File: src/rtl/pwm_pkg.sv
// Shared definitions for the PWM stages: controller state encoding and
// the default count/duty width.
package pwm_pkg;

    // Default width of the upstream count and of the duty value.
    localparam int PWM_WIDTH = 4;

    // SYNC: waiting for COUNT==0 to lock onto the period.
    // RUN : locked; COUNT is checked for +1 steps every cycle.
    typedef enum logic {
        SYNC = 1'b0,
        RUN  = 1'b1
    } pwm_state_e;

endpackage : pwm_pkg

File: src/rtl/duty_shadow.sv
// Single-entry valid/ready holding slot for a duty value. A value is
// accepted when the slot is empty and released when the consumer pulses
// i_take. o_ready depends only on the slot register, so there is no
// combinational path from i_valid to o_ready.
module duty_shadow #(
    parameter int WIDTH = 4
) (
    input  logic             i_clk,
    input  logic             i_rst,
    input  logic             i_valid,
    input  logic [WIDTH-1:0] i_data,
    input  logic             i_take,
    output logic             o_ready,
    output logic             o_full,
    output logic [WIDTH-1:0] o_data
);

    logic             r_full;
    logic [WIDTH-1:0] r_data;
    logic             w_accept;

    assign o_ready  = ~r_full;
    assign w_accept = i_valid & ~r_full;
    assign o_full   = r_full;
    assign o_data   = r_data;

    // Slot state: capture on handshake, empty on take, clear on reset.
    // NOTE: non-blocking assignments keep every register sampling the
    // pre-edge values, so ordering inside the block cannot create races.
    always_ff @(posedge i_clk) begin
        if (i_rst) begin
            r_full <= 1'b0;
            r_data <= '0;
        end else if (w_accept) begin
            // A handshake in the same cycle as a take wins: the new value
            // stays in the slot for the following release.
            r_full <= 1'b1;
            r_data <= i_data;
        end else if (i_take) begin
            r_full <= 1'b0;
        end
    end

endmodule : duty_shadow

File: src/rtl/pwm_from_count.sv
// PWM generator slaved to an external free-running counter. The block
// locks onto COUNT==0 as the period start, verifies that COUNT steps by
// one every cycle, and drives O high while COUNT is below the duty that
// was active at the most recent period start. New duty values pass
// through a one-deep valid/ready slot and take effect at a boundary.
module pwm_from_count
    import pwm_pkg::*;
#(
    parameter int               WIDTH     = PWM_WIDTH,
    parameter logic [WIDTH-1:0] INIT_DUTY = '0
) (
    input  logic             CLK,
    input  logic             RESET,
    input  logic [WIDTH-1:0] COUNT,
    input  logic [WIDTH-1:0] DUTY,
    input  logic             DUTY_VALID,
    output logic             DUTY_READY,
    output logic             O,
    output logic             PERIOD,
    output logic             ERR
);

    // Controller state
    pwm_state_e       r_state;
    pwm_state_e       w_next_state;

    // Count tracking
    logic [WIDTH-1:0] r_prev_count;
    logic [WIDTH-1:0] w_count_expected;
    logic             w_count_zero;
    logic             w_boundary;
    logic             w_seq_err;

    // Duty datapath
    logic [WIDTH-1:0] r_active_duty;
    logic [WIDTH-1:0] w_eff_duty;
    logic [WIDTH-1:0] w_pend_data;
    logic             w_pend_full;
    logic             w_load;

    // Registered outputs and their next values
    logic             r_o;
    logic             r_period;
    logic             r_err;
    logic             w_o_next;
    logic             w_period_next;
    logic             w_err_next;

    // Wraps modulo 2^WIDTH, matching the upstream counter.
    assign w_count_expected = r_prev_count + 1'b1;
    assign w_count_zero     = (COUNT == '0);

    // Pending-duty slot; released into active_duty at a boundary.
    duty_shadow #(
        .WIDTH (WIDTH)
    ) u_duty_shadow (
        .i_clk   (CLK),
        .i_rst   (RESET),
        .i_valid (DUTY_VALID),
        .i_data  (DUTY),
        .i_take  (w_load),
        .o_ready (DUTY_READY),
        .o_full  (w_pend_full),
        .o_data  (w_pend_data)
    );

    // A boundary with a full slot swaps in the pending duty; that value
    // already governs the boundary cycle itself.
    assign w_load     = w_boundary & w_pend_full;
    assign w_eff_duty = w_load ? w_pend_data : r_active_duty;

    // State register.
    always_ff @(posedge CLK) begin
        if (RESET) begin
            r_state <= SYNC;
        end else begin
            r_state <= w_next_state;
        end
    end

    // Next-state decode, period-boundary and sequence-error detection.
    // NOTE: every signal gets a default before the case, so no path
    // leaves one unassigned and no latch is inferred.
    always_comb begin
        w_next_state = r_state;
        w_boundary   = 1'b0;
        w_seq_err    = 1'b0;
        unique case (r_state)
            SYNC: begin
                if (w_count_zero) begin
                    w_next_state = RUN;
                    w_boundary   = 1'b1;
                end
            end
            RUN: begin
                if (COUNT != w_count_expected) begin
                    // A broken sequence cannot be trusted as a boundary.
                    w_seq_err    = 1'b1;
                    w_next_state = SYNC;
                end else if (w_count_zero) begin
                    w_boundary   = 1'b1;
                end
            end
            default: begin
                w_next_state = SYNC;
            end
        endcase
    end

    // Output decode: PWM level, period marker and sticky error.
    always_comb begin
        w_o_next      = (w_next_state == RUN) && (COUNT < w_eff_duty);
        w_period_next = w_boundary;
        w_err_next    = r_err | w_seq_err;
    end

    // Output registers.
    always_ff @(posedge CLK) begin
        if (RESET) begin
            r_o      <= 1'b0;
            r_period <= 1'b0;
            r_err    <= 1'b0;
        end else begin
            r_o      <= w_o_next;
            r_period <= w_period_next;
            r_err    <= w_err_next;
        end
    end

    // Count history (every cycle, any state) and active duty update.
    always_ff @(posedge CLK) begin
        if (RESET) begin
            r_prev_count  <= '0;
            r_active_duty <= INIT_DUTY;
        end else begin
            r_prev_count <= COUNT;
            if (w_load) begin
                r_active_duty <= w_pend_data;
            end
        end
    end

    assign O      = r_o;
    assign PERIOD = r_period;
    assign ERR    = r_err;

endmodule : pwm_from_count
File: config.mk
export PLATFORM = asap7
export DESIGN_NAME = pwm_from_count
export DESIGN_NICKNAME = d
export VERILOG_FILES = /design/src/rtl/pwm_pkg.sv /design/src/rtl/duty_shadow.sv /design/src/rtl/pwm_from_count.sv
export SDC_FILE = /design/constraint.sdc
export NUM_CORES = 1
export LEC_CHECK = 0
export BUFFER_PORTS_ARGS = -buffer_cell BUFx3_ASAP7_75t_R
export CORE_UTILIZATION = 45
export CORNER = TC
export CTS_CLUSTER_DIAMETER = 5
export CTS_CLUSTER_SIZE = 12
export DETAILED_ROUTE_END_ITERATION = 10
export PLACE_DENSITY = 0.69
export RECOVER_POWER = 100
export SLEW_MARGIN = 10
export SYNTH_ARGS = -nofsm -noshare
export SYNTH_HDL_FRONTEND = slang
export SYNTH_SLANG_ARGS = --single-unit
export TNS_END_PERCENT = 1
File: constraint.sdc
# times in ps, capacitances in fF
create_clock -name CLK -period 262 [get_ports CLK]
set_input_delay 65.5 -clock CLK [delete_from_list [all_inputs] [get_ports CLK]]
set_output_delay 65.5 -clock CLK [all_outputs]
set_load 0.5 [all_outputs]
# After elaboration in Yosys (flattened, before gate mapping)
# Cells that the tools add are included.
[totals] output_inout_bits=4 memories=0 mem_bits_rw=0 input_bits=11 reg_bits=17 romBits=0 latch_bits=0
[classes] reduce_logical=3 div_mod_pow=0 muxes=10 magnitude_cmp=1 n_shift=0 add_sub_neg=1 bitwise=5 n_mul=0 eq_ne=1
[ops] operator="1-bit two-way mux" n=7
[ops] operator="4-bit by 1-bit adder with 4-bit output, second input constant" n=1
[ops] operator="4-bit zero test" n=1
[ops] operator="4-bit < comparator" n=1
[ops] operator="4-bit two-way mux" n=1
[ops] operator="4-bit != test" n=1
[ops] operator="1-bit case mux with 2 select lines" n=2
[ops] operator="1-bit bitwise AND" n=2
[ops] operator="1-bit inverter" n=2
[ops] operator="2-bit nonzero test" n=1
[ops] operator="1-bit logical AND" n=1
[ops] operator="1-bit bitwise OR" n=1

# Logic depth before layout (Yosys ltp)
# Gate-level depths: netlist of run 1.
[logic_depth] ltp_word=8 ltp_mapped=7 mapped_depth_nobuf=6

# Cells and area by module
# A second synthesis of run 1 with hierarchy kept.
[hier_totals] hier_cells=90 area_unflattened_um2=12.408
[by_module_without_submodules] module="pwm_from_count" n_inst=1 cells_per_inst=62 seq_area_each_um2=3.499 area_each_um2=8.894
[by_module_without_submodules] module="duty_shadow" n_inst=1 cells_per_inst=28 seq_area_each_um2=1.458 area_each_um2=3.514

# Worst setup path after synthesis of run 1
# No wires, ideal clock.
[synth_path] path_type="input-to-reg" start="input COUNT[1]" end="register r_o (netlist: O)" path_slack_ps=-25.5 required_ps=242.1 arrival_ps=267.6 setup_time_ps=19.9 n_path_buf=1 stages=7 cell_sequence="BUFx6f OR4x1 AND2x2 OA31x2 OR5x1 AOI22x1 OA31x2"
[synth_via] elab_chain_len=8 word_cells_on_any_way=11 classes_between="order compare: 1; eq/ne: 1; mux: 6; bitwise: 1; reduce/logical: 2"
[synth_rtl] element="start: declaration" line="pwm_from_count.sv:14" source="input logic [WIDTH-1:0] COUNT,"
[synth_rtl] element="4-bit zero test" line="pwm_from_count.sv:51" source="assign w_count_zero = (COUNT == '0);"
[synth_rtl] element="1-bit two-way mux" line="pwm_from_count.sv:90, pwm_from_count.sv:100"
[synth_rtl] element="1-bit two-way mux" line="pwm_from_count.sv:96" source="if (COUNT != w_count_expected) begin"
[synth_rtl] element="1-bit case mux with 2 select lines" line="pwm_from_count.sv:88" source="unique case (r_state)"
[synth_rtl] element="1-bit bitwise AND" line="pwm_from_count.sv:69" source="assign w_load = w_boundary & w_pend_full;"
[synth_rtl] element="4-bit two-way mux"
[synth_rtl] element="4-bit < comparator" line="pwm_from_count.sv:112" source="w_o_next = (w_next_state == RUN) && (COUNT < w_eff_duty);"
[synth_rtl] element="1-bit logical AND *" line="pwm_from_count.sv:112"
[synth_rtl] element="end signal: assignment" line="pwm_from_count.sv:124" source="r_o <= w_o_next;"
[synth_rtl] element="end: declaration" line="pwm_from_count.sv:42" source="logic r_o;"
# Mark *: on every way between the ends. The rest lies on a longest branch, timed or not.
# A chain may end at the register's enable or synchronous reset.

# Worst setup path in the final report of run 1
[layout_path] start="register r_prev_count[1]" end="register r_o (netlist: O)"
[layout_via] elab_chain_len=8 word_cells_on_any_way=10 classes_between="add/sub: 1; order compare: 1; eq/ne: 1; mux: 5; bitwise: 1; reduce/logical: 1"
[layout_rtl] element="start: declaration" line="pwm_from_count.sv:28" source="logic [WIDTH-1:0] r_prev_count;"
[layout_rtl] element="start signal: assignment" line="pwm_from_count.sv:133" source="r_prev_count <= '0;"
[layout_rtl] element="start signal: assignment" line="pwm_from_count.sv:136" source="r_prev_count <= COUNT;"
[layout_rtl] element="4-bit by 1-bit adder with 4-bit output *" line="pwm_from_count.sv:50" source="assign w_count_expected = r_prev_count + 1'b1;"
[layout_rtl] element="4-bit != test *" line="pwm_from_count.sv:96"
[layout_rtl] element="1-bit two-way mux" line="pwm_from_count.sv:96"
[layout_rtl] element="1-bit case mux with 2 select lines" line="pwm_from_count.sv:88"
[layout_rtl] element="1-bit bitwise AND" line="pwm_from_count.sv:69"
[layout_rtl] element="4-bit two-way mux"
[layout_rtl] element="4-bit < comparator" line="pwm_from_count.sv:112"
[layout_rtl] element="1-bit logical AND *" line="pwm_from_count.sv:112"
# Marked as above.

==> flow_summary.toml, run 1 <==
[critical_path]
worst-r2r-cell-count = 6
path_buf_inv = 0
path_max_fanout = 8
path_delay_family = "compound AO/OA/AOI/OAI gates"
worstSetupStartpoint = "r_prev_count[1]$_SDFF_PP0_"
critical_path.endpoint_type = "flop"
worstPathRequired_ps = 307
timing.critical_path.from_type = "flop"
crit_chain = "OR3x1 > XNOR2x2 > AO31x2 > AOI211x1 > OR4x1 > OA31x2"
rr_endpoint = "O$_SDFF_PP0_"
timing.critical_path.arrival_ps = 322
worstSetupPathType = "reg -> reg"
max_stage_delay_ps = 70
critical_path.reg2reg.startpoint = "r_prev_count[1]$_SDFF_PP0_"
timing.critical_path.slowest_stage_cell = "DFFHQNx1_ASAP7_75t_R"
timing.critical_path.to = "O$_SDFF_PP0_"
timing.critical_path.depth = 6
reg2reg_setup_slack_ps = -15

[detailed_routing]
wire_per_inst_um = 1.41
vias_per_cell = 5.81
via_count = 900
drt.antenna.violating_nets = 0
firstDrtPassIters = 2
drt-total-wl_um = 219
drt_drc_violations_left = 0
first_iter_violations = 23

[power]
cellPowerDensity_nw_per_um2 = 11400
total_leakage_power_nw = 14.4
net-switching-power_uw = 43.6
pwr-share-seq_pct = 43.7
vdd_drop_max_uv = 9770
switching_share_pct = 22.9
comb_power_share_pct = 15.9
internal_power_uw = 147
power.clock.fraction_pct = 40.4

[global_route]
global_route_wire_length_before_repair_um = 377
largest_net_degree_at_the_start_of_global_routing = 14
grt_usage_pct = 5.76
via_count_of_the_first_global_routing_pass = 895
total_gr_overflow = 0

[placement]
port-buffer-count = 14
routability_driven_placement_congestion_ratio = 0.495
post-place-cells = 150
dp_hpwl_um = 166

[floorplan]
fp.dieH_um = 7.32
die_area_um2 = 53.5
num_io_pins = 15
horiz_die_dim_um = 7.32
rows = 19
initial_core_util_pct = 47.3
core_footprint_um2 = 26.9

[sta]
report.final.setup_viol = 1
fin_tns_setup_ps = -14.7
post-route-period-util_pct = 106
final-hold-violation-count = 0
slew_headroom_pct = 76.9
timing.clock.skew_ps = 4.47
finalWorstSetupSlack_ps = -14.7
slew_viol_final = 0
grt_setup_unrepaired = "true"
worstMarginPinSlew_ps = 73.9
fmaxAchievable_mhz = 3610
final_period_minus_worst_setup_slack_ps = 277

[synthesis]
synthDistinctLibCells = 27
synthesis.nets = 99
mean_area_per_synthesized_cell_um2 = 0.144
synth.ff_latch_count = 17
syn-instance-count = 88
synth_largest_area_cell = "DFFHQNx1_ASAP7_75t_R"
mappedNetlistArea_um2 = 12.7
proportion_of_netlist_area_held_by_the_largest_area_contributor_pct = 39.0
synth-seq-area-share_pct = 39.0
synth.yosys.warnings = 1
synth.top_cells.by_area = "DFFHQNx1_ASAP7_75t_R 39%, OA211x2_ASAP7_75t_R 7.3%, AOI211x1_ASAP7_75t_R 6.9%"

[min_path]
min_delay_path_depth = 2
hp-class = "in -> reg"

[clock_tree]
ctsHtreeMaxLevel = 1
cts_inserted_buffers = 3
cts-root-buf = "BUFx2_ASAP7_75t_R"
cts_hold_repair.buffers = 0
cts_tree = "done"
clock_latency_ps = 47
cts.reportedPaths.clkPinSlew_ps = 34
max-clock-path-buffers = 2
clock_sinks = 17

[flow_run]
drv.max_cap_violation_count = 0

[cells_and_area]
instances_no_fill = 155
post_route_cells_drive_above_1_share_pct = 50.4
flow.area_growth_from_synthesis_pct = 31.5
nets = 129
mostFrequentLayoutCells = "20 x BUFx3_ASAP7_75t_R, 17 x DFFHQNx1_ASAP7_75t_R, 9 x INVx1_ASAP7_75t_R, 9 x NAND2x1_ASAP7_75t_R"
antenna-diode-count = 0
leading_cell_type_in_the_layout_fill_and_taps_excluded = "BUFx3_ASAP7_75t_R"
fill_cells = 132

[outcome]
violations = "negative setup slack"
run_status = "finished with violations"
## worst register-to-register path: stages, from the launching register on
cell and delay, ps:
DFFHQNx1_ASAP7_75t_R 70, OR3x1_ASAP7_75t_R 41, XNOR2x2_ASAP7_75t_R 33, AO31x2_ASAP7_75t_R 35, AOI211x1_ASAP7_75t_R 26, OR4x1_ASAP7_75t_R 44
OA31x2_ASAP7_75t_R 26
## per-layer routing
layer  global-route usage, %  wire, um
M3                      12.8       117
M6                         0         0
M4                      2.60        11
M5                      1.74         6
M7                         0         0
M2                      10.7        84
## kinds of logic after synthesis
logic type	after synthesis	share of synthesized area, %
and+or+nand+nor	31	22.5
AOI/OAI and AO/OA	24	27.3
DFF	17	39.0
buffers and inverters	11	4.82
xor gates and xnor gates	5	6.42
## worst min-delay path by stage
stage | start | end | slack (ps)
floorplan | r_state$_SDFF_PP0_ | r_state$_SDFF_PP0_ | 61
global placement | r_state$_SDFF_PP0_ | r_state$_SDFF_PP0_ | 65
detailed placement | r_state$_SDFF_PP0_ | r_state$_SDFF_PP0_ | 65
CTS | RESET | r_active_duty[1]$_SDFF_PP0_ | 23
global route | RESET | r_active_duty[1]$_SDFF_PP0_ | 26
finish | RESET | r_active_duty[1]$_SDFF_PP0_ | 25
## state kept, by name, summed over array words and instances (netlist names)
name	count
r_state	1
u_duty_shadow.o_full	1
PERIOD	1
r_active_duty	4
O	1
r_prev_count	4
ERR	1
u_duty_shadow.o_data	4
## metrics by stage
| step | power, mW | instance area (um^2) | hold WS, ps | setup slack, ps | utilization, % |
|---|---|---|---|---|---|
| 2_1_floorplan | 0.106 | 12.8 | 60.9 | -19.5 | - |
| 3_3_place_gp | 0.116 | 15.9 | 64.6 | -27.0 | 59.3 |
| 3_5_place_dp | 0.116 | 15.9 | 64.7 | -29.7 | 59.3 |
| 4_1_cts | 0.191 | 16.8 | 23.2 | -14.9 | 62.5 |
| 5_1_grt | 0.194 | 16.7 | 25.8 | -23.4 | 62.2 |
| 6_report | 0.190 | 16.7 | 25.0 | -14.7 | 62.2 |
## cells in the mapped netlist, drive strengths merged
cell    number
OA31         2
AO21         2
OA21         2
AOI22        1
AOI211       5
DFFHQN      17
XNOR2        2
AND3         4
OR5          1
OR3          1
AO31         1
XOR2         3
AOI221       1
BUF          2
AO221        1
NAND2       11
AOI21        1
INV          9
AND2         7
OR4          3
OR2          1
NOR2         3
OA211        8
## layout make-up
class                           count  area (um^2)  share of cell area, %
Clock buffer                        4        0.656                   3.92
Inverter                            9        0.394                   2.35
Multi-Input combinational cell     60         7.20                   43.1
Sequential cell                    17         4.96                   29.6
Tap cell                           38         1.11                   6.63
Timing Repair Buffer               27         2.41                   14.4
## what timing repair did
action	CTS	global route
setup buffers	1	0
pin swaps	3	4
gates resized for setup	2	0
endpoints found under the setup margin	3	7
## power groups by stage
| stage | combinational [mW] | sequential [mW] | clock (mW) |
|---|---|---|---|
| 2_1_floorplan | 0.0198 | 0.0860 | 0 |
| 3_3_place_gp | 0.0292 | 0.0864 | 0 |
| 3_5_place_dp | 0.0296 | 0.0864 | 0 |
| 4_1_cts | 0.0306 | 0.0832 | 0.0769 |
| 5_1_grt | 0.0315 | 0.0834 | 0.0793 |
| 6_report | 0.0303 | 0.0831 | 0.0769 |
(Power assumes the default switching activity.)
==> run 2, diff against run 1 <==
Settings changed: MAX_ROUTING_LAYER from default to M5.
==> run 2 against run 1 <==
Compared with the run above:
- sequential power about the same
- first-iteration DRC count increased by 61%
- the flow still finishes with violations (negative setup slack)
- total power decreased by 13%
- largest cell class unchanged
- critical path depth unchanged
- via count decreased by 4.9%
- cell area decreased by 2.7%
- die area unchanged
==> flow_summary.toml, run 2 (same netlist as run 1, synthesis figures left out) <==
[sta]
final-hold-violation-count = 0
post-route-period-util_pct = 103
worstMarginPinSlew_ps = 72.5
grt_setup_unrepaired = "true"
finalWorstSetupSlack_ps = -7.38
slew_viol_final = 0
fmaxAchievable_mhz = 3710
report.final.setup_viol = 1
timing.clock.skew_ps = 1.95
slew_headroom_pct = 77.4
final_period_minus_worst_setup_slack_ps = 269

[clock_tree]
cts_inserted_buffers = 3
cts_tree = "done"
cts_resized = 0
clock_sinks = 17
max-clock-path-buffers = 2
ctsHtreeMaxLevel = 1
cts.reportedPaths.clkPinSlew_ps = 33
clock_latency_ps = 45
cts-root-buf = "BUFx2_ASAP7_75t_R"
postCtsSetupBuffers = 0

[detailed_routing]
drt_drc_violations_left = 0
first_iter_violations = 37
via_count = 856
firstDrtPassIters = 2
drt-total-wl_um = 213
wire_per_inst_um = 1.38
drt.antenna.violating_nets = 0
vias_per_cell = 5.56

[power]
fin_total_pwr_uw = 166
pwr-share-seq_pct = 50.0
vdd_drop_max_uv = 4300
net-switching-power_uw = 42.2
comb_power_share_pct = 17.5
internal_power_uw = 124
cellPowerDensity_nw_per_um2 = 10200
total_leakage_power_nw = 13.6
power.clock.fraction_pct = 32.5
switching_share_pct = 25.3

[placement]
post-place-cells = 150
routability_driven_placement_congestion_ratio = 0.528
dp_hpwl_um = 170
port-buffer-count = 14
dpl_worst_slack_ps = -30.3

[floorplan]
core_footprint_um2 = 26.9
initial_core_util_pct = 47.3
horiz_die_dim_um = 7.32
die_area_um2 = 53.5
fp.dieH_um = 7.32
num_io_pins = 15
rows = 19

[critical_path]
worstSetupPathType = "reg -> reg"
reg2reg_setup_slack_ps = -7
timing.critical_path.from_type = "flop"
critical_path.endpoint_type = "flop"
path_max_fanout = 4
timing.critical_path.arrival_ps = 306
worstPathRequired_ps = 299

[outcome]
run_status = "finished with violations"
violations = "negative setup slack"

[flow_run]
drv.max_cap_violation_count = 0

[global_route]
global_route_wire_length_before_repair_um = 383
via_count_of_the_first_global_routing_pass = 904
total_gr_overflow = 0
largest_net_degree_at_the_start_of_global_routing = 14
grt_usage_pct = 7.76

[cells_and_area]
post_route_cells_drive_above_1_share_pct = 49.1
nets = 128
mostFrequentLayoutCells = "19 x BUFx3_ASAP7_75t_R, 17 x DFFHQNx1_ASAP7_75t_R, 10 x NAND2x1_ASAP7_75t_R, 9 x INVx1_ASAP7_75t_R, 9 x BUFx2_ASAP7_75t_R"
postLayoutCoreUtil_pct = 60.6
instances_no_fill = 154
leading_cell_type_in_the_layout_fill_and_taps_excluded = "BUFx3_ASAP7_75t_R"
antenna-diode-count = 0
flow.area_growth_from_synthesis_pct = 28.0

[min_path]
hp-class = "in -> reg"
## run 2: metal layers
| metal | vias up | track usage, % | wire length, um |
|---|---|---|---|
| M1 | 366 | - | - |
| M2 | 448 | 11.4 | 85 |
| M3 | 30 | 12.0 | 103 |
| M4 | 12 | 2.27 | 12 |
| M5 | 0 | 3.49 | 12 |
| M6 | 0 | - | 0 |
| M7 | - | - | 0 |
## run 2: final cells by class
class / instances / area [um^2]
timing repair buffer: 26 / 2.25
sequential: 17 / 4.96
tap: 38 / 1.11
clock buffer: 4 / 0.423
inverter: 9 / 0.394
multi-input combinational: 60 / 7.14
fill: 131 / 10.6
## run 2: what timing repair did
item	4_1_cts	5_1_grt
cloned	0	0
pin swaps	6	3
hold buffers	0	0
setup endpoints to repair	1	5
## run 2: stage by stage
stage	setup TNS (ps)	hold slack [ps]	area, um^2
5_1_grt	-22.7	23.8	16.3
3_5_place_dp	-120	64.4	15.9
4_1_cts	-8.86	22.0	16.4
6_report	-7.38	24.1	16.3
3_3_place_gp	-109	64.6	15.9
2_1_floorplan	-19.5	60.9	12.8
## run 2: worst paths after layout
check	start	to	cells past startpoint
worst max-delay path	r_prev_count[1]$_SDFF_PP0_	O$_SDFF_PP0_	6
worst min-delay path	RESET	r_active_duty[1]$_SDFF_PP0_	2
worst max register to register	r_prev_count[1]$_SDFF_PP0_	O$_SDFF_PP0_	6
worst min register to register	r_state$_SDFF_PP0_	r_state$_SDFF_PP0_	1
## run 2: power groups by stage
stage               Sequential, mW  Combinational [mW]  Clock [mW]
finish                      0.0832              0.0291      0.0540
detailed placement          0.0864              0.0296           0
global route                0.0834              0.0306      0.0563
floorplan                   0.0860              0.0198           0
global placement            0.0864              0.0292           0
CTS                         0.0832              0.0297      0.0543
## run 2: worst max-delay path, stage by stage, from the launching register on
cell and delay [ps]:
DFFHQNx1_ASAP7_75t_R 69, OR4x1_ASAP7_75t_R 48, AND2x2_ASAP7_75t_R 25, OA31x2_ASAP7_75t_R 24, OR5x1_ASAP7_75t_R 47, AOI22x1_ASAP7_75t_R 18, OA31x2_ASAP7_75t_R 29
==> run 3, diff against run 2 <==
Settings changed: REMOVE_ABC_BUFFERS from default to 1.
==> run 3 against run 2 <==
Compared with the run above:
- the run still ends with negative setup slack unresolved
- final cell count down 0.65%
- first-iteration DRC count decreased by 95%
- critical path depth unchanged
- largest power group unchanged
==> flow_summary.toml, run 3 (same netlist as run 1, synthesis figures left out) <==
[sta]
finalWorstSetupSlack_ps = -14.6
timing.clock.skew_ps = 3.15
worstMarginPinSlew_ps = 72.2
report.final.setup_viol = 2
final-hold-violation-count = 0
final_period_minus_worst_setup_slack_ps = 277
grt_setup_unrepaired = "true"
slew_headroom_pct = 77.4
post-route-period-util_pct = 106
hold-worst-slack_ps = 27.2
slew_viol_final = 0
fmaxAchievable_mhz = 3620

[placement]
dpl_cell_area_um2 = 15.8
port-buffer-count = 14
dp_hpwl_um = 155
routability_driven_placement_congestion_ratio = 0.515

[clock_tree]
clock_sinks = 17
cts_inserted_buffers = 3
cts_hold_repair.buffers = 0
max-clock-path-buffers = 2
clock_latency_ps = 45
cts.reportedPaths.clkPinSlew_ps = 30
cts_tree = "done"
ctsHtreeMaxLevel = 1
cts-root-buf = "BUFx2_ASAP7_75t_R"

[flow_run]
drv.max_cap_violation_count = 0

[cells_and_area]
leading_cell_type_in_the_layout_fill_and_taps_excluded = "BUFx3_ASAP7_75t_R"
fill_cells = 151
nets = 127
flow.area_growth_from_synthesis_pct = 27.3
post_route_cells_drive_above_1_share_pct = 49.6
final_cell_area_um2 = 16.2
mostFrequentLayoutCells = "18 x BUFx3_ASAP7_75t_R, 17 x DFFHQNx1_ASAP7_75t_R, 9 x INVx1_ASAP7_75t_R, 9 x NAND2x1_ASAP7_75t_R, 9 x BUFx2_ASAP7_75t_R"
antenna-diode-count = 0

[critical_path]
critical_path.endpoint_type = "flop"
path_max_fanout = 4
rr_endpoint = "O$_SDFF_PP0_"
worstPathRequired_ps = 296
timing.critical_path.arrival_ps = 311
timing.critical_path.from_type = "flop"
critical_path.reg2reg.startpoint = "r_prev_count[1]$_SDFF_PP0_"
reg2reg_setup_slack_ps = -15
worst-r2r-cell-count = 6
worstSetupStartpoint = "r_prev_count[1]$_SDFF_PP0_"
worstSetupPathType = "reg -> reg"

[detailed_routing]
via_count = 859
wire_per_inst_um = 1.31
drt.antenna.violating_nets = 0
vias_per_cell = 5.61
drt_drc_violations_left = 0
firstDrtPassIters = 3
drt-total-wl_um = 200
first_iter_violations = 2

[global_route]
via_count_of_the_first_global_routing_pass = 855
grt_usage_pct = 6.83
global_route_wire_length_before_repair_um = 338
total_gr_overflow = 0
largest_net_degree_at_the_start_of_global_routing = 14

[floorplan]
initial_core_util_pct = 47.3
fp.dieH_um = 7.32
core_footprint_um2 = 26.9
num_io_pins = 15
die_area_um2 = 53.5
rows = 19
horiz_die_dim_um = 7.32

[outcome]
run_status = "finished with violations"
violations = "negative setup slack"

[min_path]
min_delay_path_depth = 2
min-delay-start = "RESET"
hold-path-endpoint = "r_active_duty[1]$_SDFF_PP0_"
hp-class = "in -> reg"

[power]
cellPowerDensity_nw_per_um2 = 9420
vdd_drop_max_uv = 4590
total_leakage_power_nw = 13.4
[run 3: cell types whose count changed in the layout (fill, tap and decap cells not counted), sizes merged]
cell and change:
BUF -1
[run 3: metrics by stage]
stage	instances	setup TNS, ps	setup slack [ps]	power (mW)	utilization [%]
final	153	-14.8	-14.6	0.152	60.2
after global routing	153	-47.3	-20.8	0.157	60.2
after CTS	153	-14.2	-14.2	0.153	60.1
after detailed placement	148	-123	-32.1	0.115	58.7
after global placement	148	-112	-31.1	0.115	58.7
after floorplan	86	-7.62	-7.62	0.104	-
[run 3: how the worst max path moves through the flow]
| stage | to | depth (start not counted) |
|---|---|---|
| after floorplan | O$_SDFF_PP0_ | 6 |
| after global placement | O$_SDFF_PP0_ | 7 |
| after detailed placement | O$_SDFF_PP0_ | 7 |
| after CTS | O$_SDFF_PP0_ | 6 |
| after global routing | O$_SDFF_PP0_ | 6 |
| final | O$_SDFF_PP0_ | 6 |
[run 3: cell type report]
cell class / count / area, um^2 / area share, %
clock buffer: 4 / 0.292 / 1.80
multi-input combinational: 60 / 7.20 / 44.5
inverter: 9 / 0.394 / 2.43
timing repair buffer: 25 / 2.23 / 13.8
tap: 38 / 1.11 / 6.85
sequential: 17 / 4.96 / 30.6
[run 3: routing by layer]
layer | wire length [um] | part of all wire, % | global-route usage, %
M4 | 14 | 7.0 | 2.03
M6 | 0 | 0 | -
M3 | 96 | 48 | 10.5
M5 | 7 | 3.5 | 2.74
M2 | 82 | 41 | 10.3
M7 | 0 | 0 | -
[run 3: critical path, stage by stage (launching register included)]
cell	delay [ps]
DFFHQNx1_ASAP7_75t_R	70
OR3x1_ASAP7_75t_R	41
XOR2x2_ASAP7_75t_R	30
OA31x2_ASAP7_75t_R	26
OR5x1_ASAP7_75t_R	50
AOI22x1_ASAP7_75t_R	17
OA31x2_ASAP7_75t_R	31
[run 3: power by group]
group	internal, mW	switching (mW)	leakage (nW)
registers	0.0800	0.00314	3.80
clock network	0.0156	0.0241	0.273
logic	0.0168	0.0127	9.33
total	0.112	0.0400	13.4
[run 3: repair_timing]
item,4_1_cts,5_1_grt
setup buffers,1,0
endpoints found under the setup margin,3,6
gates resized for setup,0,2
pin swaps,4,2
